<file path="src/rtl/operand_fetch.sv">
// operand_fetch: sequences ra/rb reads through a single registered RF port, bypasses writeback into held operands
module operand_fetch #(
    parameter int addr_width = 4,
    parameter int data_width = 16,
    parameter int tag_width  = 8
) (
    input  logic                  clk,
    input  logic                  reset,
    input  logic                  in_valid,
    output logic                  in_ready,
    input  logic [addr_width-1:0] in_ra,
    input  logic [addr_width-1:0] in_rb,
    input  logic [addr_width-1:0] in_rd,
    input  logic                  in_use_b,
    input  logic [data_width-1:0] in_imm,
    input  logic [tag_width-1:0]  in_tag,
    output logic [addr_width-1:0] rf_radr,
    input  logic [data_width-1:0] rf_dout,
    input  logic                  wb_we,
    input  logic [addr_width-1:0] wb_wadr,
    input  logic [data_width-1:0] wb_din,
    output logic                  out_valid,
    input  logic                  out_ready,
    output logic [data_width-1:0] out_a,
    output logic [data_width-1:0] out_b,
    output logic [addr_width-1:0] out_rd,
    output logic [tag_width-1:0]  out_tag
);
    typedef enum logic [2:0] {IDLE, RD_A, RD_B, CAP, VALID} state_t;
    state_t state;
    logic [addr_width-1:0] ra, rb, rd;
    logic use_b;
    logic [data_width-1:0] imm, a, b;
    logic [tag_width-1:0] tag;
    logic hit_a, hit_b, accept;
    assign hit_a = wb_we && wb_wadr == ra;
    assign hit_b = wb_we && wb_wadr == rb;
    assign in_ready = state == IDLE || (state == VALID && out_ready);
    assign accept = in_valid && in_ready;
    assign rf_radr = state == RD_A ? ra : rb;
    assign out_a = a;
    assign out_b = b;
    assign out_rd = rd;
    assign out_tag = tag;
    always_ff @(posedge clk) begin
        if (reset) begin
            state <= IDLE;
            out_valid <= 1'b0;
            ra <= '0;
            rb <= '0;
            rd <= '0;
            use_b <= 1'b0;
            imm <= '0;
            tag <= '0;
            a <= '0;
            b <= '0;
        end else begin
            if (accept) begin
                ra <= in_ra;
                rb <= in_rb;
                rd <= in_rd;
                use_b <= in_use_b;
                imm <= in_imm;
                tag <= in_tag;
            end
            case (state)
                IDLE: state <= accept ? RD_A : IDLE;
                RD_A: state <= RD_B;
                RD_B: begin
                    a <= hit_a ? wb_din : rf_dout;
                    state <= CAP;
                end
                CAP: begin
                    b <= use_b ? (hit_b ? wb_din : rf_dout) : imm;
                    if (hit_a) a <= wb_din;
                    out_valid <= 1'b1;
                    state <= VALID;
                end
                VALID: begin
                    if (out_ready) begin
                        out_valid <= 1'b0;
                        state <= accept ? RD_A : IDLE;
                    end else begin
                        // held operands keep tracking writeback to their source registers
                        if (hit_a) a <= wb_din;
                        if (use_b && hit_b) b <= wb_din;
                    end
                end
                default: state <= IDLE;
            endcase
        end
    end
endmodule

</file>
<file path="config.mk">
export PLATFORM = asap7
export DESIGN_NAME = operand_fetch
export DESIGN_NICKNAME = d
export VERILOG_FILES = /design/src/rtl/operand_fetch.sv
export SDC_FILE = /design/constraint.sdc
export NUM_CORES = 1
export LEC_CHECK = 0
export BUFFER_PORTS_ARGS = -buffer_cell BUFx2_ASAP7_75t_R
export CAP_MARGIN = 20
export CELL_PAD_IN_SITES_DETAIL_PLACEMENT = 2
export CELL_PAD_IN_SITES_GLOBAL_PLACEMENT = 2
export CORE_ASPECT_RATIO = 1.75
export CORE_MARGIN = 3
export CORE_UTILIZATION = 35
export CORNER = TC
export DETAILED_ROUTE_END_ITERATION = 10
export PLACE_DENSITY_LB_ADDON = 0.1
export SLEW_MARGIN = 40
export SYNTH_ARGS = -nofsm -noshare
export SYNTH_HDL_FRONTEND = slang
export SYNTH_SLANG_ARGS = --single-unit
</file>
<file path="constraint.sdc">
# times in ps, capacitances in fF
create_clock -name clk -period 830 [get_ports clk]
set_input_delay 41.5 -clock clk [delete_from_list [all_inputs] [get_ports clk]]
set_output_delay 41.5 -clock clk [all_outputs]
set_load 10 [all_outputs]
</file>
## Yosys cells after proc, flatten, opt, wreduce, memory -nomap -nowiden

Index checks and enable logic that the tools add are counted.

- Add/subtract/negate cells: 0
- Multiply operators: 0
- Div/mod/pow operators: 0
- $lt $le $gt $ge: 0
- Equality and inequality tests: 9
- Shift operators: 0
- Muxes and demuxes: 15
- Bitwise logic cells: 0
- Reductions and logical operators: 12

Operator list:

| cell | number |
|---|---|
| 16-bit two-way mux | 7 |
| 16-bit case mux with 3 select lines | 1 |
| 16-bit case mux with 2 select lines | 1 |
| 3-bit case mux with 5 select lines | 1 |
| 4-bit == test | 2 |
| 3-bit by 2-bit == test with 1-bit output, second input constant | 2 |
| 1-bit logical AND | 5 |
| 4-bit two-way mux | 1 |
| 2-bit != test, second input constant | 2 |
| 2-bit AND reduction | 2 |
| 3-bit by 1-bit == test with 1-bit output, second input constant | 1 |
| 3-bit == test, second input constant | 1 |
| 3-bit logical NOT | 1 |
| 3-bit two-way mux | 1 |
| 3-bit AND reduction | 1 |
| 3-bit nonzero test | 1 |
| 1-bit two-way mux | 2 |
| 2-bit by 1-bit != test with 1-bit output, second input constant | 1 |
| 1-bit case mux with 2 select lines | 1 |
| 2-bit nonzero test | 1 |
| 1-bit logical OR | 1 |

- Register bits after elaboration: 73
- Latch bits: 0
- RAM bits: 0
- ROM bits: 0
- Input bits: 78
- Logic and storage cells: 46
- Memories kept: 0

## Longest topological paths before layout

Gate-level depths: netlist of run 1.

- Depth in word-level cells: 7
- Mapped depth: 9
- Gate-level depth less buffers: 5

## Worst setup path before layout of run 1

No wires, ideal clock.

- Path type: register -> register
- Start: reg rb[0]
- End: reg b[0] (netlist: out_b[0])
- Data arrival time: 256.0 ps
- Path slack: 553.3 ps
- Stages on the path, launching flop included: 8
- Period minus slack after synthesis: 276.7 ps
- Path through: DFFHQNx1 -> XNOR2x1 -> OR3x1 -> BUFx6f -> OR3x1 -> AOI21x1 -> BUFx6f -> AO32x2

- Longest elaborated chain between the ends: 5
- Elaborated cells on any way between the ends: 8
- Classes of those cells: eq/ne: 2; mux: 3; reduce/logical: 3

RTL lines:

| item | RTL line | RTL |
|---|---|---|
| from (decl) | 31 | `logic [addr_width-1:0] ra, rb, rd;` |
| from (signal assigned) | 60 | `rb <= in_rb;` |
| 4-bit == test * | 37 | `assign hit_b = wb_we && wb_wadr == rb;` |
| 1-bit logical AND * | 37 |  |
| 16-bit two-way mux / 1-bit logical AND (equally long branches) | 74, 86 |  |
| 16-bit two-way mux / 2-bit by 1-bit != test with 1-bit output (equally long branches) | -- |  |
| 16-bit case mux with 2 select lines / 3-bit AND reduction (equally long branches) | -- |  |
| to (signal assigned) | 74 | `b <= use_b ? (hit_b ? wb_din : rf_dout) : imm;` |
| to (signal assigned) | 86 | `if (use_b && hit_b) b <= wb_din;` |
| to (decl) | 33 | `logic [data_width-1:0] imm, a, b;` |

Mark *: on every way between the ends. The rest lies on a longest branch, timed or not.
A chain may end at the register's enable or synchronous reset.

## Worst setup path after layout of run 1

- Start: reg state[2]
- End: reg a[13] (netlist: out_a[13])

- Longest elaborated chain between the ends: 3
- Elaborated cells on any way between the ends: 7
- Classes of those cells: eq/ne: 4; mux: 1; reduce/logical: 2

RTL lines:

| item | RTL line | RTL |
|---|---|---|
| from (decl) | 30 | `state_t state;` |
| from (signal assigned) | 67 | `IDLE: state <= accept ? RD_A : IDLE;` |
| from (signal assigned) | 82 | `state <= accept ? RD_A : IDLE;` |
| 3-bit == test / 3-bit by 2-bit == test with 1-bit output (equally long branches) | 66 | `case (state)` |
| 2-bit != test (no source line) / 3-bit nonzero test (equally long branches) | -- |  |
| 2-bit AND reduction (no source line) | -- |  |
| to (signal assigned) | 70 | `a <= hit_a ? wb_din : rf_dout;` |
| to (signal assigned) | 75 | `if (hit_a) a <= wb_din;` |
| to (signal assigned) | 85 | `if (hit_a) a <= wb_din;` |
| to (decl) | 33 |  |

Parallel ways exist; a longest one is shown, timed or not.

==> results of run 1 <==
[cells in the final DEF (no fill, tap or decap), drive strengths merged, types with 3 or more instances in the layout]
| master | count |
|---|---|
| AO21 | 50 |
| NAND2 | 24 |
| INV | 74 |
| OAI21 | 3 |
| AOI21 | 7 |
| OA211 | 39 |
| AO32 | 16 |
| AND2 | 9 |
| AOI211 | 16 |
| OR3 | 22 |
| NOR2 | 30 |
| XNOR2 | 7 |
| OR2 | 17 |
| AND3 | 3 |
| BUF | 143 |
| OA21 | 17 |
| DFFHQN | 73 |
| AND4 | 16 |
[worst max path at each step]
| stage | start | to | slack, ps | cells after the start |
|---|---|---|---|---|
| after CTS | state[2]$_SDFFE_PP0P_ | out_a[13]$_SDFFE_PP0P_ | 442 | 5 |
| after detailed placement | state[2]$_SDFFE_PP0P_ | out_a[13]$_SDFFE_PP0P_ | 449 | 5 |
| after global routing | state[2]$_SDFFE_PP0P_ | out_a[8]$_SDFFE_PP0P_ | 428 | 5 |
| after global placement | reset | out_b[12]$_SDFFE_PP0P_ | 450 | 4 |
| after floorplan | rb[0]$_SDFFE_PP0P_ | out_b[0]$_SDFFE_PP0P_ | 553 | 7 |
| final | state[2]$_SDFFE_PP0P_ | out_a[13]$_SDFFE_PP0P_ | 444 | 5 |
[registers in the layout, summed over array words and instances, names as in the netlist]
name,flops
out_valid,1
rb,4
ra,4
out_b,16
out_rd,4
imm,16
out_a,16
state,3
out_tag,8
use_b,1
[per-layer routing]
metal | GRT usage, % | part of all wire, %
M2 | 10.5 | 35
M3 | 11.3 | 45
M6 | 0 | 0
M7 | 0 | 0
M4 | 4.31 | 13
M5 | 3.04 | 7.3
[power groups by stage]
stage	registers [W]	logic, W	clock network, W
after floorplan	0.000130	0.0000856	0
after global placement	0.000131	0.000102	0
after detailed placement	0.000132	0.000104	0
after CTS	0.000127	0.000105	0.0000818
after global routing	0.000128	0.000108	0.0000850
final	0.000127	0.000103	0.0000806
[worst register-to-register path, delay by kind of cell, from the launching register on]
kind | cells | stage delay [ps]
buffers and inverters | 1 | 30
flip-flops | 1 | 75
AO/OA/AOI/OAI | 2 | 143
AND/OR/NAND/NOR | 2 | 129
[area by class of cell]
type	instances	area [sq um]	area share, %
tap	122	3.56	5.16
clock buffer	13	1.75	2.54
inverter	71	3.13	4.55
multi-input combinational	279	29.1	42.3
sequential	73	21.3	30.9
clock inverter	3	0.219	0.317
timing repair buffer	130	9.81	14.2
[kinds of logic after synthesis]
logic type      count (synthesis)
xor+xnor                        8
simple gates                  123
flops                          73
buf+inv                       110
compound gates                148
[metrics by stage]
stage,hold WS [ps],util [%]
after global placement,58.0,42.0
after CTS,4.29,43.5
after global routing,1.74,43.5
after floorplan,56.3,-
final,5.68,43.5
after detailed placement,58.4,42.3
==> summary.txt, run 1 <==
Cell depth of the worst flop-to-flop path: 5
M4 routed WL: 231 um
Syn Nets: 540
Share of cells above drive strength 1: 42.7%
Max Clk Rate: 2.59 GHz
Longest Clk Path Bufs: 2
Largest net degree at the start of global routing: 41
Seq pwr share: 40.9%
Largest family of logic cells by synthesized area: compound AO/OA/AOI/OAI gates
Antenna Nets Post-Route: 0
Adder-cell share of the synthesized area: 0%
Placer Congestion: 0.534
HP Class: in -> reg
Comb power frac: 33.2%
Cell area after placement: 66.9 sq um
Setup Skew: 4.34 ps
Placed instance count: 675
Post-DP HPWL: 1400 um
Top cells by count, synth: DFFHQNx1, INVx1, AO21x1, OA211x2, NOR2x1
Remaining global-route overflow: 0
Area growth syn-to-layout: 21.0%
Switching portion of total power: 35.1%
Rows: 61
FILL cells: 1060
Hold EP: out_rd[0]$_SDFFE_PP0P_
Final worst-path cycle share: 46.5%
Cell type with the largest total area after synthesis: DFFHQNx1
Post-Place Worst Slack: 449 ps
Sink Count: 73
Flop2flop setup slack: 444 ps
PD cells: 4510 nW/um^2
Die H: 22.9 um
Postcts setup bufs: 0
Critical path arrival: 441 ps
Ant. Diodes: 0
Fin crit period: 386 ps
Crit-path max cell delay: 91 ps
Pint: 0.000202 W
Vias in the first global route: 4632
Main area contributors after synthesis: DFFHQNx1, OA211x2, AO21x1, INVx1, AOI211x1
Worst Hold Path Cells: 2
Post-Layout Cell Count: 691
CORE AREA: 158 sq um
DR vias: 4406
Status: completed
Final Power: 0.000311 W
Setup_tns: 0 ps
Yosys warns: 1
Max transition margin: 46.9%
Post-synthesis cell type count: 27
Ys async rst share: 0%
First-pass GRT wire length: 2660 um
# setup viols final: 0
Post-Route WL: 1780 um
Top FF cell, synth: DFFHQNx1
Crit. End Element: flip-flop
Die X: 15.6 um
Vias/cell: 6.38
DRT Pass-1 Iters: 4
Die Footprint: 358 sq um
Worst slew pin tran: 170 ps
Syn Inst Count: 462
Synth Cell Area: 56.9 sq um
PnR worst setup slack: 444 ps
Family with the most delay on the worst path: compound AO/OA/AOI/OAI gates
Worst Hold Launch: in_rd[0]
Critical setup path kind: reg -> reg
Crit path buf inv count: 1
CTS tree: done
Xor/xnor cell area share of the yosys netlist: 2.43%
Leak pwr: 59.1 nW
Final instance area: 68.9 sq um
Wire length per cell: 2.57 um
Synth top area share: 37.4%
Port bufs: 127
Root buffer cell: BUFx4
Flops & latches, synth: 73
Post-synthesis compound-gate area fraction: 29.2%
Remaining DRCs: 0
Worst reg2reg endpoint: out_a[13]$_SDFFE_PP0P_
CP cell instances: INVx1 > OR3x1 > NAND2x1 > AO21x1 > AOI211x1
Avg Cell Area, Syn: 0.123 sq um
P_sw: 0.000109 W
Gr usage total: 5.91%
Max IR drop VDD: 1.55 mV
Count of final hold-check violations: 0
WL M2: 620 um
Max Slew Vio Count: 0
Top-count cell post-synth: DFFHQNx1
Routed length on M3: 796 um
CTS Hold Bufs: 0
Initial Util: 36.0%
Slowest CP cell: OR3x1
Clock power frac: 25.9%
Max_cap viols: 0
Reg2reg start: state[2]$_SDFFE_PP0P_
Nets: 642
Worst skew pair latency: 64 ps
IO Count: 128
Crit Path Max Fanout: 21
H-Tree Depth: 3
Cts repair resizes: 0
Simple-gate portion of the synthesized area: 19.5%
Total CTS buffers: 9
DR iter-0 viols: 76
Worst EP required: 886 ps
RSZ-0062 raised after global routing: false
Sequential share of the synthesized area: 37.4%
Kind of start point of the critical path: flip-flop
Clock Pin Slew Worst Setup and Hold Paths: 26 ps
No activity file was read; power rests on OpenSTA's default activity.
==> run 2: changes to the inputs <==
--- a/config.mk
+++ b/config.mk
@@ -11,7 +11,7 @@
 export CELL_PAD_IN_SITES_GLOBAL_PLACEMENT = 2
 export CORE_ASPECT_RATIO = 1.75
 export CORE_MARGIN = 3
-export CORE_UTILIZATION = 35
+export CORE_UTILIZATION = 33
 export CORNER = TC
 export DETAILED_ROUTE_END_ITERATION = 10
 export PLACE_DENSITY_LB_ADDON = 0.1
==> constraint.sdc (replaced) <==
# times in ps, capacitances in fF
create_clock -name clk -period 380 [get_ports clk]
set_input_delay 19 -clock clk [delete_from_list [all_inputs] [get_ports clk]]
set_output_delay 19 -clock clk [all_outputs]
set_load 10 [all_outputs]
==> summary.txt, run 2 (synthesized netlist as in run 1, its figures left out) <==
PnR worst setup slack: 52.4 ps (was 444 ps)
Fin util: 45.3% (was 43.5%)
Remaining global-route overflow: 0 (unchanged)
Max transition margin: 49.2% (was 46.9%)
DRT Pass-1 Iters: 4 (unchanged)
Leak pwr: 66.2 nW (was 59.1 nW)
Post-Route WL: 1910 um (was 1780 um)
CORE AREA: 168 sq um (was 158 sq um)
Cell depth of the worst flop-to-flop path: 5 (unchanged)
Sink Count: 73 (unchanged)
Rows: 63 (was 61)
Final worst-path cycle share: 86.2% (was 46.5%)
Reg2reg start: rb[0]$_SDFFE_PP0P_ (was state[2]$_SDFFE_PP0P_)
Count of final hold-check violations: 0 (unchanged)
Critical path arrival: 379 ps (was 441 ps)
M4 routed WL: 240 um (was 231 um)
Gr usage total: 5.94% (was 5.91%)
Worst slew pin tran: 163 ps (was 170 ps)
Share of cells above drive strength 1: 50.8% (was 42.7%)
Remaining DRCs: 0 (unchanged)
Largest net degree at the start of global routing: 40 (was 41)
Total CTS buffers: 9 (unchanged)
Setup_tns: 0 ps (unchanged)
Crit. End Element: flip-flop (unchanged)
First-pass GRT wire length: 2770 um (was 2660 um)
Root buffer cell: BUFx4 (unchanged)
Port bufs: 127 (unchanged)
Placed instance count: 686 (was 675)
Max Clk Rate: 3.05 GHz (was 2.59 GHz)
RSZ-0062 raised after global routing: false (unchanged)
Vias in the first global route: 4925 (was 4632)
Status: completed (unchanged)
Die H: 23.4 um (was 22.9 um)
CTS tree: done (unchanged)
Post-DP HPWL: 1420 um (was 1400 um)
Post-Layout Cell Count: 792 (was 691)
Vias/cell: 6.09 (was 6.38)
Worst Hold Path Cells: 2 (unchanged)
PD cells: 9300 nW/um^2 (was 4510 nW/um^2)
Kind of start point of the critical path: flip-flop (unchanged)
Max_cap viols: 0 (unchanged)
Post-Place Worst Slack: 54.0 ps (was 449 ps)
Worst Hold Launch: reset (was in_rd[0])
Worst EP required: 432 ps (was 886 ps)
Die Footprint: 372 sq um (was 358 sq um)
Setup Skew: 5.49 ps (was 4.34 ps)
# setup viols final: 0 (unchanged)
Worst skew pair latency: 66 ps (was 64 ps)
Die X: 15.9 um (was 15.6 um)
WL M2: 645 um (was 620 um)
Placer Congestion: 0.546 (was 0.534)
Clock Pin Slew Worst Setup and Hold Paths: 27 ps (was 26 ps)
H-Tree Depth: 3 (unchanged)
Initial Util: 33.9% (was 36.0%)
Crit Path Max Fanout: 16 (was 21)
Cts repair resizes: 0 (unchanged)
Commonest non-fill, non-tap cell in the layout: BUFx2 (unchanged)
Wire length per cell: 2.41 um (was 2.57 um)
Most frequent cells in the layout: BUFx2, DFFHQNx1, INVx1, AO21x1, OA211x2 (unchanged)
Area growth syn-to-layout: 33.8% (was 21.0%)
Routed length on M3: 884 um (was 796 um)
Fin crit period: 328 ps (was 386 ps)
Max Slew Vio Count: 0 (unchanged)
Nets: 739 (was 642)
CTS Hold Bufs: 76 (was 0)
Final Power: 0.000708 W (was 0.000311 W)
Ant. Diodes: 0 (unchanged)
Postcts setup bufs: 0 (unchanged)
DR vias: 4820 (was 4406)
Critical setup path kind: reg -> reg (unchanged)
IO Count: 128 (unchanged)
DR iter-0 viols: 82 (was 76)
HP Class: in -> reg (unchanged)
Crit path launch: rb[0]$_SDFFE_PP0P_ (was state[2]$_SDFFE_PP0P_)
Longest Clk Path Bufs: 2 (unchanged)
Antenna Nets Post-Route: 0 (unchanged)
Max IR drop VDD: 2.43 mV (was 1.55 mV)
run 2: cell count changes in the layout (fill, tap and decap cells not counted), moves of 2 or more:
cell    before  now
BUFx2      128  217
BUFx3        1    8
INVx2        2    0
BUFx12       2    0
BUFx6f       0    2
INVx1       69   71
run 2: metrics by stage:
| step | hold slack (ps) | instance area [sq um] |
|---|---|---|
| 6_report | 0.710 | 76.2 |
| 5_1_grt | 0.00869 | 76.2 |
| 4_1_cts | 0.0532 | 75.1 |
| 3_5_place_dp | 55.1 | 67.4 |
| 3_3_place_gp | 54.7 | 67.4 |
| 2_1_floorplan | 35.5 | 56.9 |
run 2: worst max-delay path, stage by stage, from the launching register on:
cell,delay [ps]
DFFHQNx1,70
XNOR2x1,29
OR3x1,59
OR3x1,46
AOI21x1,55
AO32x2,50
run 2: metal layers:
layer / global-route usage [%] / up-vias / part of all wire [%]
M1: - / 1963 / -
M2: 10.5 / 2558 / 34
M3: 11.4 / 222 / 46
M4: 4.35 / 75 / 13
M5: 3.03 / 2 / 7.1
M6: 0 / 0 / 0
M7: 0 / - / 0
run 2: cell type report:
class,count,area [sq um]
clock buffer,14,2.00
inverter,71,3.11
clock inverter,2,0.146
fill,1185,91.9
multi-input combinational,279,29.1
tap,126,3.67
timing repair buffer,227,16.8
sequential,73,21.3
run 2: worst paths after layout:
kind / slack [ps] / endpoint
worst max-delay path: 52 / out_b[12]$_SDFFE_PP0P_
worst min-delay path: 0.7 / out_valid$_SDFFE_PP0P_
worst min register to register: 58 / out_a[10]$_SDFFE_PP0P_
worst max register to register: 52 / out_b[12]$_SDFFE_PP0P_
run 2: where the power goes:
part | internal, W | switching (W) | leakage [nW] | total (W)
sequential | 0.000260 | 0.0000167 | 16.3 | 0.000277
clock | 0.000102 | 0.0000861 | 2.83 | 0.000188
combinational | 0.000102 | 0.000140 | 47.0 | 0.000243
total | 0.000465 | 0.000243 | 66.2 | 0.000708
==> run 3: changes to the inputs <==
--- a/config.mk
+++ b/config.mk
@@ -14,7 +14,7 @@
 export CORE_UTILIZATION = 33
 export CORNER = TC
 export DETAILED_ROUTE_END_ITERATION = 10
-export PLACE_DENSITY_LB_ADDON = 0.1
+export PLACE_DENSITY_LB_ADDON = 0.08
 export SLEW_MARGIN = 40
 export SYNTH_ARGS = -nofsm -noshare
 export SYNTH_HDL_FRONTEND = slang
==> summary.txt, run 3 (synthesized netlist as in run 1, its figures left out) <==
Status: finished with violations (was completed)
Failing checks: hold timing
Cell area after placement: 67.4 sq um (about the same)
Wire length per cell: 2.38 um (was 2.41 um)
Final Hold Slack: -0.0268 ps (was 0.710 ps)
Final worst-path cycle share: 85.4% (was 86.2%)
Post-DP HPWL: 1430 um (was 1420 um)
Postcts setup bufs: 0 (unchanged)
CORE AREA: 168 sq um (unchanged)
Area growth syn-to-layout: 34.8% (was 33.8%)
Largest net degree at the start of global routing: 45 (was 40)
Placer Congestion: 0.546 (about the same)
Max Slew Vio Count: 0 (unchanged)
Initial Util: 33.9% (unchanged)
Slowest CP cell: DFFHQNx1 (unchanged)
Post-Layout Cell Count: 803 (was 792)
Placed instance count: 685 (was 686)
Rows: 63 (unchanged)
Max Clk Rate: 3.08 GHz (was 3.05 GHz)
Ant. Diodes: 0 (unchanged)
Vias in the first global route: 5102 (was 4925)
Root buffer cell: BUFx4 (unchanged)
Post-Place Worst Slack: 59.9 ps (was 54.0 ps)
Fin crit period: 324 ps (was 328 ps)
Commonest non-fill, non-tap cell in the layout: BUFx2 (unchanged)
Count of final hold-check violations: 1 (was 0)
Nets: 750 (was 739)
PD cells: 9070 nW/um^2 (was 9300 nW/um^2)
Max_cap viols: 0 (unchanged)
Remaining DRCs: 0 (unchanged)
Clock Pin Slew Worst Setup and Hold Paths: 25 ps (was 27 ps)
CTS tree: done (unchanged)
# setup viols final: 0 (unchanged)
PnR worst setup slack: 55.6 ps (was 52.4 ps)
Remaining global-route overflow: 0 (unchanged)
Leak pwr: 66.9 nW (was 66.2 nW)
Antenna Nets Post-Route: 0 (unchanged)
Share of cells above drive strength 1: 51.6% (was 50.8%)
Critical path arrival: 385 ps (was 379 ps)
Crit. End Element: flip-flop (unchanged)
FILL cells: 1200 (was 1185)
Die X: 15.9 um (unchanged)
Setup_tns: 0 ps (unchanged)
Final instance area: 76.7 sq um (was 76.2 sq um)
Vias/cell: 6.10 (was 6.09)
CP cell instances: NAND2x1 > OR3x1 > OA21x2 > AO21x1 > AOI211x1 > BUFx2 (was XNOR2x1 > OR3x1 > OR3x1 > AOI21x1 > AO32x2)
Worst EP required: 441 ps (was 432 ps)
Sink Count: 73 (unchanged)
Die H: 23.4 um (unchanged)
Worst slew pin tran: 156 ps (was 163 ps)
IO Count: 128 (unchanged)
DR iter-0 viols: 64 (was 82)
HP Class: in -> reg (unchanged)
H-Tree Depth: 3 (unchanged)
Crit Path Max Fanout: 16 (unchanged)
Gr usage total: 6.13% (was 5.94%)
Kind of start point of the critical path: flip-flop (unchanged)
RSZ-0062 raised after global routing: false (unchanged)
First-pass GRT wire length: 2820 um (was 2770 um)
Setup Skew: 4.10 ps (was 5.49 ps)
Most frequent cells in the layout: BUFx2, DFFHQNx1, INVx1, AO21x1, OA211x2 (unchanged)
Max transition margin: 51.3% (was 49.2%)
Total CTS buffers: 9 (unchanged)
Die Footprint: 372 sq um (unchanged)
DR vias: 4899 (was 4820)
Max IR drop VDD: 3.02 mV (was 2.43 mV)
Critical setup path kind: reg -> reg (unchanged)
Worst skew pair latency: 65 ps (was 66 ps)
Crit-path max cell delay: 82 ps (was 70 ps)
Port bufs: 127 (unchanged)
Longest Clk Path Bufs: 2 (unchanged)
DRT Pass-1 Iters: 4 (unchanged)
Post-Route WL: 1910 um (about the same)
[run 3: timing repair]
item / 4_1_cts / 5_1_grt
resized for setup: 0 / 0
hold endpoints to repair: 72 / 4
hold buffers: 98 / 4
[run 3: layer usage]
metal  routed length, um  track usage [%]  vias up
M3                   869             11.7      214
M5                   147             3.51        2
M4                   253             4.25       79
M2                   643             10.8     2617
M7                     0                0        -
M6                     0                0        0
M1                     -                -     1987
[run 3: path summary, 6_finish.rpt]
| kind | end | slack (ps) | depth (start not counted) | start |
|---|---|---|---|---|
| max reg2reg | out_a[6]$_SDFFE_PP0P_ | 56 | 6 | state[1]$_SDFFE_PP0P_ |
| max | out_a[6]$_SDFFE_PP0P_ | 56 | 6 | state[1]$_SDFFE_PP0P_ |
| min reg2reg | out_a[4]$_SDFFE_PP0P_ | 59 | 1 | out_a[4]$_SDFFE_PP0P_ |
| min | state[2]$_SDFFE_PP0P_ | -0.03 | 2 | reset |
[run 3: cell type report]
cell class                      count  area [sq um]  area share, %
Inverter                           71          3.11           4.05
Tap cell                          126          3.67           4.79
Timing Repair Buffer              238          17.6           22.9
Clock inverter                      3         0.219          0.285
Clock buffer                       13          1.71           2.22
Multi-Input combinational cell    279          29.1           38.0
Sequential cell                    73          21.3           27.7
[run 3: worst max-delay path: cells and delay by family, from the launching register on]
| family | cells | cell delay, ps |
|---|---|---|
| buffers and inverters | 1 | 30 |
| AOI/OAI and AO/OA | 3 | 146 |
| DFF | 1 | 82 |
| and+or+nand+nor | 2 | 59 |
[run 3: where the power goes]
part           internal, W  switching (W)
logic             0.000105       0.000141
clock network    0.0000861      0.0000857
registers         0.000260      0.0000169
[run 3: stage by stage]
step           util [%]  hold WS (ps)  power, W
2_1_floorplan         -          35.5  0.000471
3_3_place_gp       40.1          54.8  0.000513
3_5_place_dp       40.1          55.0  0.000516
4_1_cts            45.5        0.0182  0.000700
5_1_grt            45.6         0.482  0.000719
6_report           45.6       -0.0268  0.000696
